[src/rtl/capture_pkg.sv]
// Shared constants for the capture RAM read side: ring geometry, scheduler
// state encoding and read-owner tags.
package capture_pkg;

  localparam int CAP_AW       = 14;
  localparam int CAP_DEPTH    = 1 << CAP_AW;
  localparam int CAP_PRE_TRIG = 8192;

  typedef enum logic [1:0] {
    ST_IDLE  = 2'd0,
    ST_LATCH = 2'd1,
    ST_SERVE = 2'd2,
    ST_DONE  = 2'd3
  } sched_state_e;

  localparam logic OWN_LCD  = 1'b0;
  localparam logic OWN_HOST = 1'b1;

endpackage

[src/rtl/cdc_sync2.sv]
// Two-flop level synchronizer for slow control levels crossing into clk.
module cdc_sync2 (
  input  logic clk,
  input  logic rst_n,
  input  logic d,
  output logic q
);

  logic meta_q;
  logic sync_q;

  always_ff @(posedge clk or negedge rst_n) begin
    if (!rst_n) begin
      meta_q <= 1'b0;
      sync_q <= 1'b0;
    end else begin
      meta_q <= d;
      sync_q <= meta_q;
    end
  end

  assign q = sync_q;

endmodule

[src/rtl/capture_read_sched.sv]
// Read-port scheduler for the A/B capture RAMs: LCD/host arbitration,
// trigger-relative address translation and the frame_ready/frame_done handshake.
//
// state | meaning
// IDLE  | waiting for a stored frame
// LATCH | one cycle: capture ring base, clear session flags
// SERVE | arbitrating reads for the current frame
// DONE  | frame_done raised, waiting for frame_ready to drop
module capture_read_sched
  import capture_pkg::*;
#(
  parameter int AW         = CAP_AW,
  parameter int PRE_TRIG   = CAP_PRE_TRIG,
  parameter int RD_LAT     = 2,
  parameter int STARVE_LIM = 8
) (
  input  logic          clk,
  input  logic          rst_n,
  input  logic          frame_ready,
  input  logic [AW-1:0] trig_pos,
  output logic          frame_done,
  input  logic          lcd_req,
  input  logic [AW-1:0] lcd_idx,
  output logic          lcd_gnt,
  input  logic          host_req,
  input  logic [AW-1:0] host_idx,
  output logic          host_gnt,
  input  logic          lcd_finish,
  input  logic          host_hold,
  output logic          ram_ce,
  output logic [AW-1:0] ram_addr,
  input  logic [7:0]    ram_dout_a,
  input  logic [7:0]    ram_dout_b,
  output logic [7:0]    rdata_a,
  output logic [7:0]    rdata_b,
  output logic          lcd_rvalid,
  output logic          host_rvalid,
  output logic          session_active
);

  localparam int PIPE_D = RD_LAT + 1;
  localparam int SW     = $clog2(STARVE_LIM + 1);
  localparam logic [AW-1:0] PRE_OFS    = AW'(PRE_TRIG);
  localparam logic [SW-1:0] STARVE_MAX = SW'(STARVE_LIM);

  sched_state_e      state_q, state_d;
  logic [AW-1:0]     base_q, base_d;
  logic              fin_seen_q, fin_seen_d;
  logic [SW-1:0]     starve_q, starve_d;
  logic              session_active_q, session_active_d;
  logic              frame_done_q, frame_done_d;
  logic              ram_ce_q, ram_ce_d;
  logic [AW-1:0]     ram_addr_q, ram_addr_d;
  logic [PIPE_D-1:0] pipe_v_q, pipe_v_d;
  logic [PIPE_D-1:0] pipe_own_q, pipe_own_d;
  logic              lcd_rvalid_q, lcd_rvalid_d;
  logic              host_rvalid_q, host_rvalid_d;
  logic [7:0]        rdata_a_q, rdata_a_d;
  logic [7:0]        rdata_b_q, rdata_b_d;

  logic          ready_s;
  logic          serving;
  logic          host_first;
  logic          lcd_win;
  logic          host_win;
  logic          any_win;
  logic          in_flight;
  logic [AW-1:0] sel_idx;
  logic          ret_v;

  cdc_sync2 u_ready_sync (
    .clk   (clk),
    .rst_n (rst_n),
    .d     (frame_ready),
    .q     (ready_s)
  );

  // Grants are withheld as soon as the synchronized ready drops, ahead of the FSM exit.
  assign serving    = (state_q == ST_SERVE) && ready_s;
  assign host_first = host_req && (starve_q == STARVE_MAX);
  assign lcd_win    = serving && lcd_req && !host_first;
  assign host_win   = serving && host_req && !lcd_win;
  assign any_win    = lcd_win || host_win;
  assign sel_idx    = lcd_win ? lcd_idx : host_idx;
  assign in_flight  = any_win || (|pipe_v_q);
  assign ret_v      = pipe_v_q[PIPE_D-1];

  always_comb begin
    state_d    = state_q;
    base_d     = base_q;
    fin_seen_d = fin_seen_q;
    starve_d   = starve_q;

    case (state_q)
      ST_IDLE: begin
        if (ready_s) state_d = ST_LATCH;
      end
      ST_LATCH: begin
        base_d     = trig_pos - PRE_OFS;
        fin_seen_d = 1'b0;
        starve_d   = '0;
        state_d    = ST_SERVE;
      end
      ST_SERVE: begin
        if (!ready_s) begin
          state_d = ST_IDLE;
        end else begin
          if (lcd_finish) fin_seen_d = 1'b1;
          if (fin_seen_q && !host_hold && !in_flight) state_d = ST_DONE;
          if (!host_req || host_win) starve_d = '0;
          else if (lcd_win)          starve_d = starve_q + SW'(1);
        end
      end
      ST_DONE: begin
        if (!ready_s) state_d = ST_IDLE;
      end
      default: state_d = ST_IDLE;
    endcase

    session_active_d = (state_d == ST_SERVE);
    frame_done_d     = (state_d == ST_DONE);

    ram_ce_d   = any_win;
    ram_addr_d = any_win ? (base_q + sel_idx) : ram_addr_q;

    // Owner tags keep shifting regardless of state so aborted reads still return.
    pipe_v_d   = {pipe_v_q[PIPE_D-2:0], any_win};
    pipe_own_d = {pipe_own_q[PIPE_D-2:0], (host_win ? OWN_HOST : OWN_LCD)};

    lcd_rvalid_d  = ret_v && (pipe_own_q[PIPE_D-1] == OWN_LCD);
    host_rvalid_d = ret_v && (pipe_own_q[PIPE_D-1] == OWN_HOST);
    rdata_a_d     = ret_v ? ram_dout_a : rdata_a_q;
    rdata_b_d     = ret_v ? ram_dout_b : rdata_b_q;
  end

  always_ff @(posedge clk or negedge rst_n) begin
    if (!rst_n) begin
      state_q          <= ST_IDLE;
      base_q           <= '0;
      fin_seen_q       <= 1'b0;
      starve_q         <= '0;
      session_active_q <= 1'b0;
      frame_done_q     <= 1'b0;
      ram_ce_q         <= 1'b0;
      ram_addr_q       <= '0;
      pipe_v_q         <= '0;
      pipe_own_q       <= '0;
      lcd_rvalid_q     <= 1'b0;
      host_rvalid_q    <= 1'b0;
      rdata_a_q        <= '0;
      rdata_b_q        <= '0;
    end else begin
      state_q          <= state_d;
      base_q           <= base_d;
      fin_seen_q       <= fin_seen_d;
      starve_q         <= starve_d;
      session_active_q <= session_active_d;
      frame_done_q     <= frame_done_d;
      ram_ce_q         <= ram_ce_d;
      ram_addr_q       <= ram_addr_d;
      pipe_v_q         <= pipe_v_d;
      pipe_own_q       <= pipe_own_d;
      lcd_rvalid_q     <= lcd_rvalid_d;
      host_rvalid_q    <= host_rvalid_d;
      rdata_a_q        <= rdata_a_d;
      rdata_b_q        <= rdata_b_d;
    end
  end

  assign lcd_gnt        = lcd_win;
  assign host_gnt       = host_win;
  assign frame_done     = frame_done_q;
  assign session_active = session_active_q;
  assign ram_ce         = ram_ce_q;
  assign ram_addr       = ram_addr_q;
  assign lcd_rvalid     = lcd_rvalid_q;
  assign host_rvalid    = host_rvalid_q;
  assign rdata_a        = rdata_a_q;
  assign rdata_b        = rdata_b_q;

endmodule
[config.mk]
export PLATFORM = asap7
export DESIGN_NAME = capture_read_sched
export DESIGN_NICKNAME = d
export VERILOG_FILES = /design/src/rtl/capture_pkg.sv /design/src/rtl/cdc_sync2.sv /design/src/rtl/capture_read_sched.sv
export SDC_FILE = /design/constraint.sdc
export NUM_CORES = 1
export LEC_CHECK = 0
export BUFFER_PORTS_ARGS = -buffer_cell BUFx4_ASAP7_75t_R
export CORE_MARGIN = 1
export CORE_UTILIZATION = 47
export CORNER = BC
export CTS_CLUSTER_DIAMETER = 20
export DETAILED_ROUTE_END_ITERATION = 16
export PLACE_DENSITY = 0.72
export REMOVE_ABC_BUFFERS = 1
export SETUP_SLACK_MARGIN = 15.0
export SLEW_MARGIN = 25
export SYNTH_ARGS = -nofsm -noshare
export SYNTH_HDL_FRONTEND = slang
export SYNTH_SLANG_ARGS = --single-unit
[constraint.sdc]
# times in ps, capacitances in fF
create_clock -name clk -period 454 [get_ports clk]
set_input_delay 68.1 -clock clk [delete_from_list [all_inputs] [get_ports clk]]
set_output_delay 68.1 -clock clk [all_outputs]
set_load 1 [all_outputs]
Yosys cells after proc, flatten, opt, wreduce, memory -nomap -nowiden
Cells that the tools add are included.
W data, S select, Z words.
{ "word_totals": {"register_bits": 64, "latch_bits": 0, "mem_bits_rw": 0, "rom_bits": 0, "input_bits": 65, "out_inout_bits": 37, "wordCells": 66, "n_memories": 0} }
{ "classes": {"n_addsub": 3, "mul": 0, "div": 0, "n_lt_le_gt_ge": 0, "eq_ne": 9, "n_shift": 0, "muxes": 14, "bitwise": 1, "n_reduce_logical": 23} }
{ "op_table": {"columns": ["cell", "n"], "rows": [
  ["$add A14 B14 Y14", 1],
  ["$mux W14", 1],
  ["$sub A14 B14 Y14 const B", 1],
  ["$mux W4", 3],
  ["$logic_and A1 B1 Y1", 10],
  ["$eq A2 B2 Y1 const B", 4],
  ["$mux W2", 4],
  ["$pmux W2 S4", 1],
  ["$pmux W4 S2", 1],
  ["$reduce_and A3 Y1", 2],
  ["$logic_not A1 Y1", 5],
  ["$add A4 B1 Y4 const B", 1],
  ["$eq A4 B4 Y1 const B", 1],
  ["$logic_or A1 B1 Y1", 3],
  ["$mux W1", 3],
  ["$ne A3 B2 Y1 const B", 1],
  ["$reduce_or A3 Y1", 1],
  ["$eq A2 B1 Y1 const B", 1],
  ["$logic_not A2 Y1", 1],
  ["$ne A2 B1 Y1 const B", 1],
  ["$ne A2 B2 Y1 const B", 1],
  ["$pmux W1 S2", 1],
  ["$reduce_bool A2 Y1", 1],
  ["$not A1 Y1", 1]
]} }

Depth between registers and ports, before layout
Gate-level depths: netlist of run 1.
{ "depth": {"depth_word": 14, "ltp_mapped": 15, "ltp_nobuf": 14} }

Modules after synthesis
A second synthesis of run 1 with hierarchy kept.
{ "hier_totals": {"cells_unflattened": 414, "area_unflattened_um2": 57.299} }
{ "modules_own_cells": {"columns": ["mod", "instances", "cells_per_inst", "area_per_inst_um2", "seq_area_each_um2"], "rows": [
  ["capture_read_sched", 1, 409, 56.352, 23.124],
  ["cdc_sync2", 1, 5, 0.948, 0.758]
]} }

Least setup slack after synthesis of run 1
OpenSTA, ideal clock, no wires.
{ "synth_timing": {"path_kind": "input port to flip-flop", "startpoint": "in host_req", "endpoint": "reg ram_addr_q[10] (netlist: ram_addr[10])", "setup_time_ps": 14.7, "arrival_time_ps": 326.3, "required_time_ps": 439.3, "setup_slack_ps": 113.0, "path_stages": 15, "n_path_buf": 1, "path_cell_list": "NAND2x1 -> OR4x2 -> NAND2x2 -> INVx6 -> BUFx12f -> AOI21x1 -> FAx1 -> INVx1 -> AO31x2 -> AOI22x1 -> OA211x2 -> OA21x2 -> OA21x2 -> NOR3x1 -> OA31x2"} }
{ "synth_between": {"elab_chain_len": 6, "elab_cells_between_ends": 9, "classes_between": "add/sub: 1; mux: 1; reduce/logical: 7"} }
{ "synth_rtl": {"columns": ["element", "line", "rtl"], "rows": [
  ["start, declared", "capture_read_sched.sv:25", "input logic host_req,"],
  ["$logic_and A1 B1 Y1 *", "capture_read_sched.sv:80", "assign host_first = host_req && (starve_q == STARVE_MAX);"],
  ["$logic_not A1 Y1 *", "capture_read_sched.sv:81", "assign lcd_win = serving && lcd_req && !host_first;"],
  ["$logic_and A1 B1 Y1 *", "capture_read_sched.sv:81", null],
  ["via lcd_gnt", "capture_read_sched.sv:24", "output logic lcd_gnt,"],
  ["parallel branches: the longest is 3 deep, another holds $add A14 B14 Y14", null, null],
  ["end signal, assigned", "capture_read_sched.sv:160", "ram_addr_q <= ram_addr_d;"],
  ["end, declared", "capture_read_sched.sv:53", "logic [AW-1:0] ram_addr_q, ram_addr_d;"]
]} }
Mark *: on every way through the listed nets, which the timed path passes.
A chain may end at the register's enable or synchronous reset.

Final worst setup path of run 1
{ "layout_timing": {"startpoint": "reg state_q[0]", "endpoint": "reg ram_addr_q[10] (netlist: ram_addr[10])"} }
{ "layout_between": {"elab_chain_len": 7, "elab_cells_between_ends": 10, "classes_between": "add/sub: 1; eq/ne: 1; mux: 1; reduce/logical: 7"} }
{ "layout_rtl": {"columns": ["element", "line", "rtl"], "rows": [
  ["start, declared", "capture_read_sched.sv:46", "sched_state_e state_q, state_d;"],
  ["start signal, assigned", "capture_read_sched.sv:153", "state_q <= state_d;"],
  ["$eq A2 B2 Y1 *", "capture_read_sched.sv:79", "assign serving = (state_q == ST_SERVE) && ready_s;"],
  ["$logic_and A1 B1 Y1 *", "capture_read_sched.sv:79", null],
  ["parallel branches: the longest is 5 deep, another holds $add A14 B14 Y14", null, null]
]} }
Every way passes the cells marked *.

==> results.ini, run 1 <==
[power_and_ir_drop]
powerDensity_nw_per_um2=18300
ir_worst_vdd_uv=7440
p_leak_nw=37.9
seqPwrFrac_pct=29.3
power_frac_clock_pct=13.7
p_switching_mw=0.462
p_int_mw=0.855
switching_share_pct=35.1
p_comb_share_pct=57.1

[synth]
synth.distinct_cells=38
synthMostInstantiatedCell=DFFASRHQNx1
synth_top_area_cell=DFFASRHQNx1
synth-seq-cells=63
syn_area_sq_um=55.9
syn_inst=397
yosysWarnings=1
synth-compound-area-share_pct=22.0
synthTopCellsByCount=DFFASRHQNx1 (63), INVx1 (62), AO21x1 (42)
syn_area_per_cell_sq_um=0.141
ys_seq_area_share_pct=42.8
yosys.area_share.adder_pct=2.01
synth_xor_area_share_pct=7.31
synth_flop_cell=DFFASRHQNx1
synth-simple-area-share_pct=18.6
ys_async_sr_fraction_pct=100
synth_comb_area_leader=compound AO/OA/AOI/OAI gates
ys_top_cells_by_area=DFFASRHQNx1 (43%), AO21x1 (6.6%), AND2x2 (5.3%)
synth_top_area_share_pct=42.8

[clock_network]
cts_setup_buffers=0
clk_pin_slew_ps=16
cts.repair.resized=0
h-tree-depth=3
clk_path_buf_depth=2
cts_hold_buf=0
cts_buffers=9
cts_tree=built
insertion_delay_ps=47
cts_sinks=63
cts-root-buf=BUFx4

[worst_hold_path]
hold_path.class=input port to register

[layout]
layout-drive-gt1-share_pct=41.5
diodes=0
area_growth_pct=28.9
fillers=675
regArea_sq_um=23.9
utilization_pct=61.4
multi_input_area_sq_um=27.9
fin_area_sq_um=72.0
layout.nets=624

[worst_setup_path]
cp_top_family=compound AO/OA/AOI/OAI gates
crit_chain=INVx1 -> OR4x1 -> OA21x2 -> AOI21x1 -> FAx1 -> INVx1 -> AO31x2 -> AOI22x1 -> OA211x2 -> OA21x2 -> OA21x2 -> NOR3x1 -> OA31x2
crit_required_ps=487
worstPathArrival_ps=405
worstSetupStartpointType=register
cp_num_buf_inv=2
crit_path_max_fanout=13
endpoint_kind=register
crit_top_cell=OA21x2
slowest_stage=OR4x1
critical_path.max_stage_delay_ps=60
path_class=register to register

[global_route]
grt.total_usage_pct=8.65
grt_max_degree=64
grt_pass1_wl_mm=1.83
grt_overflow=0
grt_pass1_vias=3939

[placement]
place_congestion=0.579
dp_worst_setup_slack_ps=82.7
hpwl_microns=900
io_buffers=101
dpl_cell_area_sq_um=70.0

[sta]
worst_slack_ps=81.5
rsz0062_at_grt=no
setup_violations=0
skew_ps=3.13
tns_ps=0
post-route-min-period_ps=372
hold_viol_final=0
max_freq_mhz=2680
slew_viol_final=0
relSlewSlack_pct=53.7
tightestPinTransition_ps=148
min_period_over_period_pct=82.0

[drt]
wl_m4_microns=103
m3_length_microns=576
wl_per_cell_microns=1.78
dr.first_iter.drc_count=58
viasPerCell=6.30
wl_m2_microns=390
vias=4047
finalWirelength_mm=1.14
postRouteAntennaNets=0
drtPass1Iterations=4
drc=0

[floorplanning]
ios=102
fp.dieW_microns=12.9
die-area_sq_um=166
die_height_microns=12.9
placement_rows=40
start_util_pct=47.6
coreArea_sq_um=117

[run_status]
status=complete, no violations

[run]
cap_violations=0

[routing by layer]
metal,GRT usage [%],share of wire [%],up-vias
M7,0,0,-
M2,18.4,34,2178
M1,-,-,1551
M6,0,0,0
M4,2.86,9.0,81
M5,3.78,6.1,0
M3,17.5,50,237
[worst paths after layout]
kind                               start  slack (ps)  depth (start not counted)                  end
min                          frame_ready          25                          1  u_ready_sync.meta_q
min in group asynchronous          rst_n          33                          1           rdata_b[3]
min reg2reg                pipe_own_q[1]          29                          1        pipe_own_q[2]
max in group asynchronous          rst_n         377                          1          ram_addr[2]
max                           state_q[0]          82                         13         ram_addr[10]
max reg2reg                   state_q[0]          82                         13         ram_addr[10]
[sequential cells by signal (all words and copies together) (netlist names)]
register,cells
fin_seen_q,1
base_q,14
pipe_v_q,3
lcd_rvalid,1
rdata_a,8
rdata_b,8
starve_q,4
session_active,1
frame_done,1
ram_addr,14
pipe_own_q,3
u_ready_sync.q,1
state_q,2
host_rvalid,1
u_ready_sync.meta_q,1
[cells in the final DEF (no fill, tap or decap), drive strengths merged, types with 3 or more instances in the layout]
cell       count
AND2          34
AND3          18
AO21          42
AO22           3
AOI21         12
BUF          115
DFFASRHQN     63
INV           65
MAJ            7
NAND2         15
NOR2          14
NOR3           4
OA21          29
OA211          4
OA31           6
OAI21         10
OR2           10
OR3           11
TIEHI         63
XNOR2         22
XOR2           3
[cells by family after synthesis]
logic type	after synthesis
fa+ha+maj	8
other cells	1
xor+xnor	25
compound gates	111
simple gates	112
buf+inv	77
flops	63
[power groups by stage]
stage | Sequential, mW | Combinational, mW | Clock [mW]
6_report | 0.385 | 0.752 | 0.180
5_1_grt | 0.391 | 0.785 | 0.189
4_1_cts | 0.386 | 0.755 | 0.182
3_5_place_dp | 0.391 | 0.753 | 0
3_3_place_gp | 0.389 | 0.747 | 0
2_1_floorplan | 0.382 | 0.590 | 0
[area by class of cell]
cell class,count,share of cell area [%]
repair buffers,101,14.3
flip-flops and latches,63,33.2
inverters,64,4.01
clock inverters,1,0.122
clock buffers,14,2.59
tie cells,63,3.83
well taps,80,3.24
multi-input cells,256,38.7
[through the flow]
stage / power, mW / cells / hold WS [ps]
after floorplan: 0.972 / 446 / 30.8
after global placement: 1.14 / 627 / 30.9
after detailed placement: 1.14 / 627 / 31.3
after CTS: 1.32 / 642 / 23.7
after global routing: 1.36 / 642 / 21.7
final: 1.32 / 642 / 24.9
(Power assumes the default switching activity.)
==> run 2: changes to the inputs <==
--- a/config.mk
+++ b/config.mk
@@ -5,13 +5,14 @@
 export SDC_FILE = /design/constraint.sdc
 export NUM_CORES = 1
 export LEC_CHECK = 0
+export ABC_AREA = 1
 export BUFFER_PORTS_ARGS = -buffer_cell BUFx4_ASAP7_75t_R
 export CORE_MARGIN = 1
 export CORE_UTILIZATION = 47
 export CORNER = BC
 export CTS_CLUSTER_DIAMETER = 20
 export DETAILED_ROUTE_END_ITERATION = 16
-export PLACE_DENSITY = 0.72
+export PLACE_DENSITY = 0.71
 export REMOVE_ABC_BUFFERS = 1
 export SETUP_SLACK_MARGIN = 15.0
 export SLEW_MARGIN = 25
==> constraint.sdc (replaced) <==
# times in ps, capacitances in fF
create_clock -name clk -period 390 [get_ports clk]
set_input_delay 58.5 -clock clk [delete_from_list [all_inputs] [get_ports clk]]
set_output_delay 58.5 -clock clk [all_outputs]
set_load 1 [all_outputs]
==> results.ini, run 2 <==
[clock_network]
h-tree-depth=3
cts-root-buf=BUFx4
insertion_delay_ps=47
clk_path_buf_depth=2
cts_hold_buf=0
cts_buffers=9
cts_setup_buffers=0
clk_pin_slew_ps=16
cts_tree=built
cts_sinks=63
cts.repair.resized=0

[power_and_ir_drop]
powerDensity_nw_per_um2=18800
p_leak_nw=43.9
power_mw=1.62
ir_worst_vdd_uv=3900

[placement]
place_inst=815
io_buffers=101
dpl_cell_area_sq_um=84.9
hpwl_mm=1.11
place_congestion=0.541

[sta]
relSlewSlack_pct=58.1
min_period_over_period_pct=84.6
holdWs_ps=13.9
tightestPinTransition_ps=134
post-route-min-period_ps=330
hold_viol_final=0
slew_viol_final=0
rsz0062_at_grt=no
skew_ps=3.22
setup_violations=0
tns_ps=0
max_freq_mhz=3030

[global_route]
grt_overflow=0
grt.total_usage_pct=8.77
grt_pass1_wl_mm=2.27
grt_max_degree=64
grt_pass1_vias=5042

[drt]
drtPass1Iterations=3
vias=4984
viasPerCell=6.00
wl_per_cell_microns=1.62
dr.first_iter.drc_count=108
drc=0
postRouteAntennaNets=0
finalWirelength_mm=1.35

[synth]
synth-seq-cells=63
yosysWarnings=1
ys_seq_area_share_pct=34.1
ys_top_cells_by_area=DFFASRHQNx1 (34%), NOR2x1 (11%), NAND2x1 (10%)
synthMostInstantiatedCell=INVx1
syn_area_sq_um=70.0
synth_top_area_cell=DFFASRHQNx1
synth-simple-area-share_pct=30.6
yosys.area_share.adder_pct=0.291
ys_async_sr_fraction_pct=100
synth_comb_area_leader=simple AND/OR/NAND/NOR gates
synth.distinct_cells=28
synth_xor_area_share_pct=2.54
synth-compound-area-share_pct=22.9
synthTopCellsByCount=INVx1 (116), NOR2x1 (85), NAND2x1 (81)
syn_area_per_cell_sq_um=0.122
syn_inst=574
synth_top_area_share_pct=34.1
synth_flop_cell=DFFASRHQNx1

[worst_hold_path]
hold_path.class=input port to register
min_delay_worst_endpoint=u_ready_sync.meta_q
hold_depth=1
worstHoldStart=frame_ready

[layout]
mostFrequentLayoutCell=INVx1
final_cell_mix=INVx1 (116), BUFx4 (110), NOR2x1 (85), NAND2x1 (81)
finalNonFillerCells=830
fin_area_sq_um=86.6
fillers=797
diodes=0
layout-drive-gt1-share_pct=23.5
layout.nets=804
area_growth_pct=23.6

[floorplanning]
fp.dieW_microns=14.2
die_height_microns=14.2
ios=102
coreArea_sq_um=144
start_util_pct=48.5
placement_rows=44
die-area_sq_um=202

[worst_setup_path]
worstSetupStartpointType=register
crit_required_ps=424
rrSetupSlack_ps=60
endpoint_kind=register
worstPathArrival_ps=363
crit_path_max_fanout=18
r2r_start=state_q[1]
reg2reg_depth=15
timing.rr.end=ram_addr[13]
path_class=register to register

[run_status]
status=complete, no violations

[run]
cap_violations=0

-- run 2: cell count changes in the layout (fill, tap and decap cells not counted), sizes merged, moves of 30 or more --
| cell | before | now |
|---|---|---|
| AND2 | 34 | 3 |
| AOI21 | 12 | 42 |
| INV | 65 | 119 |
| NAND2 | 15 | 86 |
| NOR2 | 14 | 91 |
| OAI21 | 10 | 49 |
-- run 2: cells by family (layout without fill, tap and decap cells) --
logic type      after synthesis  count (layout)
simple gates                213             213
compound gates              149             149
other cells                   1              63
flops                        63              63
xor+xnor                     11              11
fa+ha+maj                     1               1
buf+inv                     136             242
-- run 2: cell type report --
class	instances	area (sq um)	share of cell area [%]
clock buffer	13	1.53	1.77
timing repair buffer	110	11.1	12.8
inverter	117	5.13	5.93
tie	63	2.76	3.18
clock inverter	2	0.160	0.185
sequential	63	23.9	27.6
multi-input combinational	374	39.4	45.6
tap	88	2.57	2.96
-- run 2: report_power, final --
part           switching, mW  internal, mW
combinational          0.518         0.444
sequential            0.0966         0.378
clock                 0.0896        0.0986
total                  0.704         0.920
-- run 2: critical path: stages, from the launching register on --
cell	delay, ps
DFFASRHQNx1	56
NOR2x2	21
NAND2x1	21
NOR2x2	14
NAND2x2	36
BUFx3	31
NAND2x1	14
AOI21x1	12
NOR2x1	16
NAND2x1	16
NOR2x1	16
NAND2x1	11
NOR2x1	11
OAI21x1	10
NAND2x1	9
AOI21x1	9
-- run 2: worst max path at each step --
stage | from | to | slack (ps) | cells after the start
floorplan | starve_q[0] | ram_addr[4] | 33 | 10
global placement | host_req | ram_addr[4] | 60 | 11
detailed placement | host_req | ram_addr[4] | 54 | 11
CTS | state_q[1] | ram_addr[13] | 63 | 15
global route | state_q[1] | ram_addr[13] | 45 | 15
finish | state_q[1] | ram_addr[13] | 60 | 15
-- run 2: metrics by stage --
step	worst slack [ps]	util (%)
after floorplan	32.8	-
after global placement	60.4	58.8
after detailed placement	54.1	58.8
after CTS	63.3	60.0
after global routing	45.4	60.0
final	60.2	60.0
-- run 2: metal layers --
metal,track usage (%),vias to the layer above,wire length [microns]
M1,-,2033,-
M2,19.8,2682,527
M3,17.1,215,649
M4,2.99,54,118
M5,3.05,0,53
M6,0,0,0
M7,0,-,0
==> run 3: changes to the inputs <==
--- a/config.mk
+++ b/config.mk
@@ -5,14 +5,14 @@
 export SDC_FILE = /design/constraint.sdc
 export NUM_CORES = 1
 export LEC_CHECK = 0
-export ABC_AREA = 1
+export ABC_AREA = 0
 export BUFFER_PORTS_ARGS = -buffer_cell BUFx4_ASAP7_75t_R
 export CORE_MARGIN = 1
 export CORE_UTILIZATION = 47
 export CORNER = BC
 export CTS_CLUSTER_DIAMETER = 20
 export DETAILED_ROUTE_END_ITERATION = 16
-export PLACE_DENSITY = 0.71
+export PLACE_DENSITY = 0.75
 export REMOVE_ABC_BUFFERS = 1
 export SETUP_SLACK_MARGIN = 15.0
 export SLEW_MARGIN = 25
==> constraint.sdc (replaced) <==
# times in ps, capacitances in fF
create_clock -name clk -period 265 [get_ports clk]
set_input_delay 39.75 -clock clk [delete_from_list [all_inputs] [get_ports clk]]
set_output_delay 39.75 -clock clk [all_outputs]
set_load 1 [all_outputs]
==> results.ini, run 3 (synthesized netlist as in run 1, its figures left out) <==
[run_status]
status=finished with violations
violations=negative setup slack

[global_route]
grt.total_usage_pct=9.43
grt_max_degree=64
grt_overflow=0
grt_pass1_vias=4299
grt_pass1_wl_mm=2.00

[power_and_ir_drop]
ir_worst_vdd_uv=13300
p_leak_nw=45.7
powerDensity_nw_per_um2=30800

[clock_network]
cts_sinks=63
clk_pin_slew_ps=17
insertion_delay_ps=47
cts_tree=built
clk_path_buf_depth=2
cts-root-buf=BUFx4
h-tree-depth=3
cts_buffers=9

[drt]
finalWirelength_mm=1.24
dr.first_iter.drc_count=77
drtPass1Iterations=4
vias=4466
viasPerCell=6.19
wl_per_cell_microns=1.72
postRouteAntennaNets=0
drc=0

[sta]
rsz0062_at_grt=yes
tightestPinTransition_ps=124
min_period_over_period_pct=121
worst_slack_ps=-55.5
setup_violations=12
skew_ps=2.67
post-route-min-period_ps=320
slew_viol_final=0
max_freq_mhz=3120
relSlewSlack_pct=61.1
hold_viol_final=0
tns_ps=-399

[layout]
final_cell_mix=BUFx4 (108), BUFx3 (68), DFFASRHQNx1 (63), TIEHIx1 (63), INVx1 (62)
mostFrequentLayoutCell=BUFx4
utilization_pct=67.7
area_growth_pct=42.2
layout-drive-gt1-share_pct=48.9
finalNonFillerCells=722
fin_area_sq_um=79.4
diodes=0
layout.nets=703

[worst_setup_path]
crit_required_ps=298
worstSetupStartpointType=register
crit_path_max_fanout=3
path_class=register to register
endpoint_kind=register
worstPathArrival_ps=354

[floorplanning]
placement_rows=40
die-area_sq_um=166
fp.dieW_microns=12.9
coreArea_sq_um=117
die_height_microns=12.9
ios=102
start_util_pct=47.6

[placement]
io_buffers=101
dpl_cell_area_sq_um=75.5
dp_worst_setup_slack_ps=-59.0
place_congestion=0.561
hpwl_microns=959
place_inst=688

[worst_hold_path]
hold_path.class=input port to register

[run]
cap_violations=0

==> run 3: cell types whose count changed in the layout (fill, tap and decap cells not counted), sizes merged, moves of 21 or more <==
cell	change
NOR2	-77
XNOR2	+21
INV	-49
AOI21	-30
AND2	+31
NAND2	-71
OAI21	-39
BUF	+67
==> run 3: path summary, 6_finish.rpt <==
| kind | from | to | slack [ps] | depth (start not counted) |
|---|---|---|---|---|
| setup / recovery | state_q[1] | ram_addr[10] | -55 | 14 |
| hold / removal | frame_ready | u_ready_sync.meta_q | 7 | 2 |
| setup reg to reg | state_q[1] | ram_addr[10] | -55 | 14 |
| hold reg to reg | pipe_own_q[0] | pipe_own_q[1] | 29 | 1 |
| max in group asynchronous | rst_n | ram_addr[2] | 223 | 1 |
| min in group asynchronous | rst_n | rdata_b[0] | 7 | 1 |
==> run 3: what timing repair did <==
item / in CTS / in global routing
setup buffers: 9 / 6
pin swaps: 24 / 14
gates cloned: 2 / 0
endpoints found under the setup margin: 13 / 13
hold buffers: 1 / 0
endpoints found under the hold margin: 1 / 0
resized for setup: 15 / 4
==> run 3: per-layer routing <==
metal,up-vias,GRT usage [%],wire length (microns)
M1,1707,-,-
M3,288,19.2,617
M2,2365,19.9,404
M6,4,0,0
M4,98,2.21,120
M7,-,0,0
M5,4,5.09,97
==> run 3: worst max-delay path, cell delays in order, from the launching register on <==
cell	delay (ps)
DFFASRHQNx1	51
INVx2	10
AND4x2	32
AND3x1	21
AOI21x1	9
OR2x2	20
FAx1	22
INVx1	14
AO21x1	19
AOI22x1	12
OA211x2	24
OA21x2	19
OA21x2	19
OA21x2	16
OA31x2	18
==> run 3: layout make-up <==
| type | count | area [sq um] |
|---|---|---|
| Clock inverter | 6 | 0.525 |
| Multi-Input combinational cell | 256 | 28.0 |
| Tap cell | 80 | 2.33 |
| Tie cell | 63 | 2.76 |
| Clock buffer | 10 | 1.09 |
| Inverter | 64 | 2.89 |
| Fill cell | 584 | 37.8 |
| Timing Repair Buffer | 180 | 17.9 |
| Sequential cell | 63 | 23.9 |
==> run 3: per-stage QoR <==
| step | total power, mW | hold WS (ps) |
|---|---|---|
| final | 2.45 | 6.66 |
| after global routing | 2.54 | 3.45 |
| after CTS | 2.43 | 5.15 |
| after detailed placement | 2.13 | 31.2 |
| after global placement | 2.12 | 30.9 |
| after floorplan | 1.66 | 22.8 |
==> run 3: report_power, final <==
part           internal [mW]  switching [mW]  total (mW)
Clock                  0.112           0.149       0.261
Sequential             0.542          0.0942       0.637
Combinational          0.927           0.623        1.55
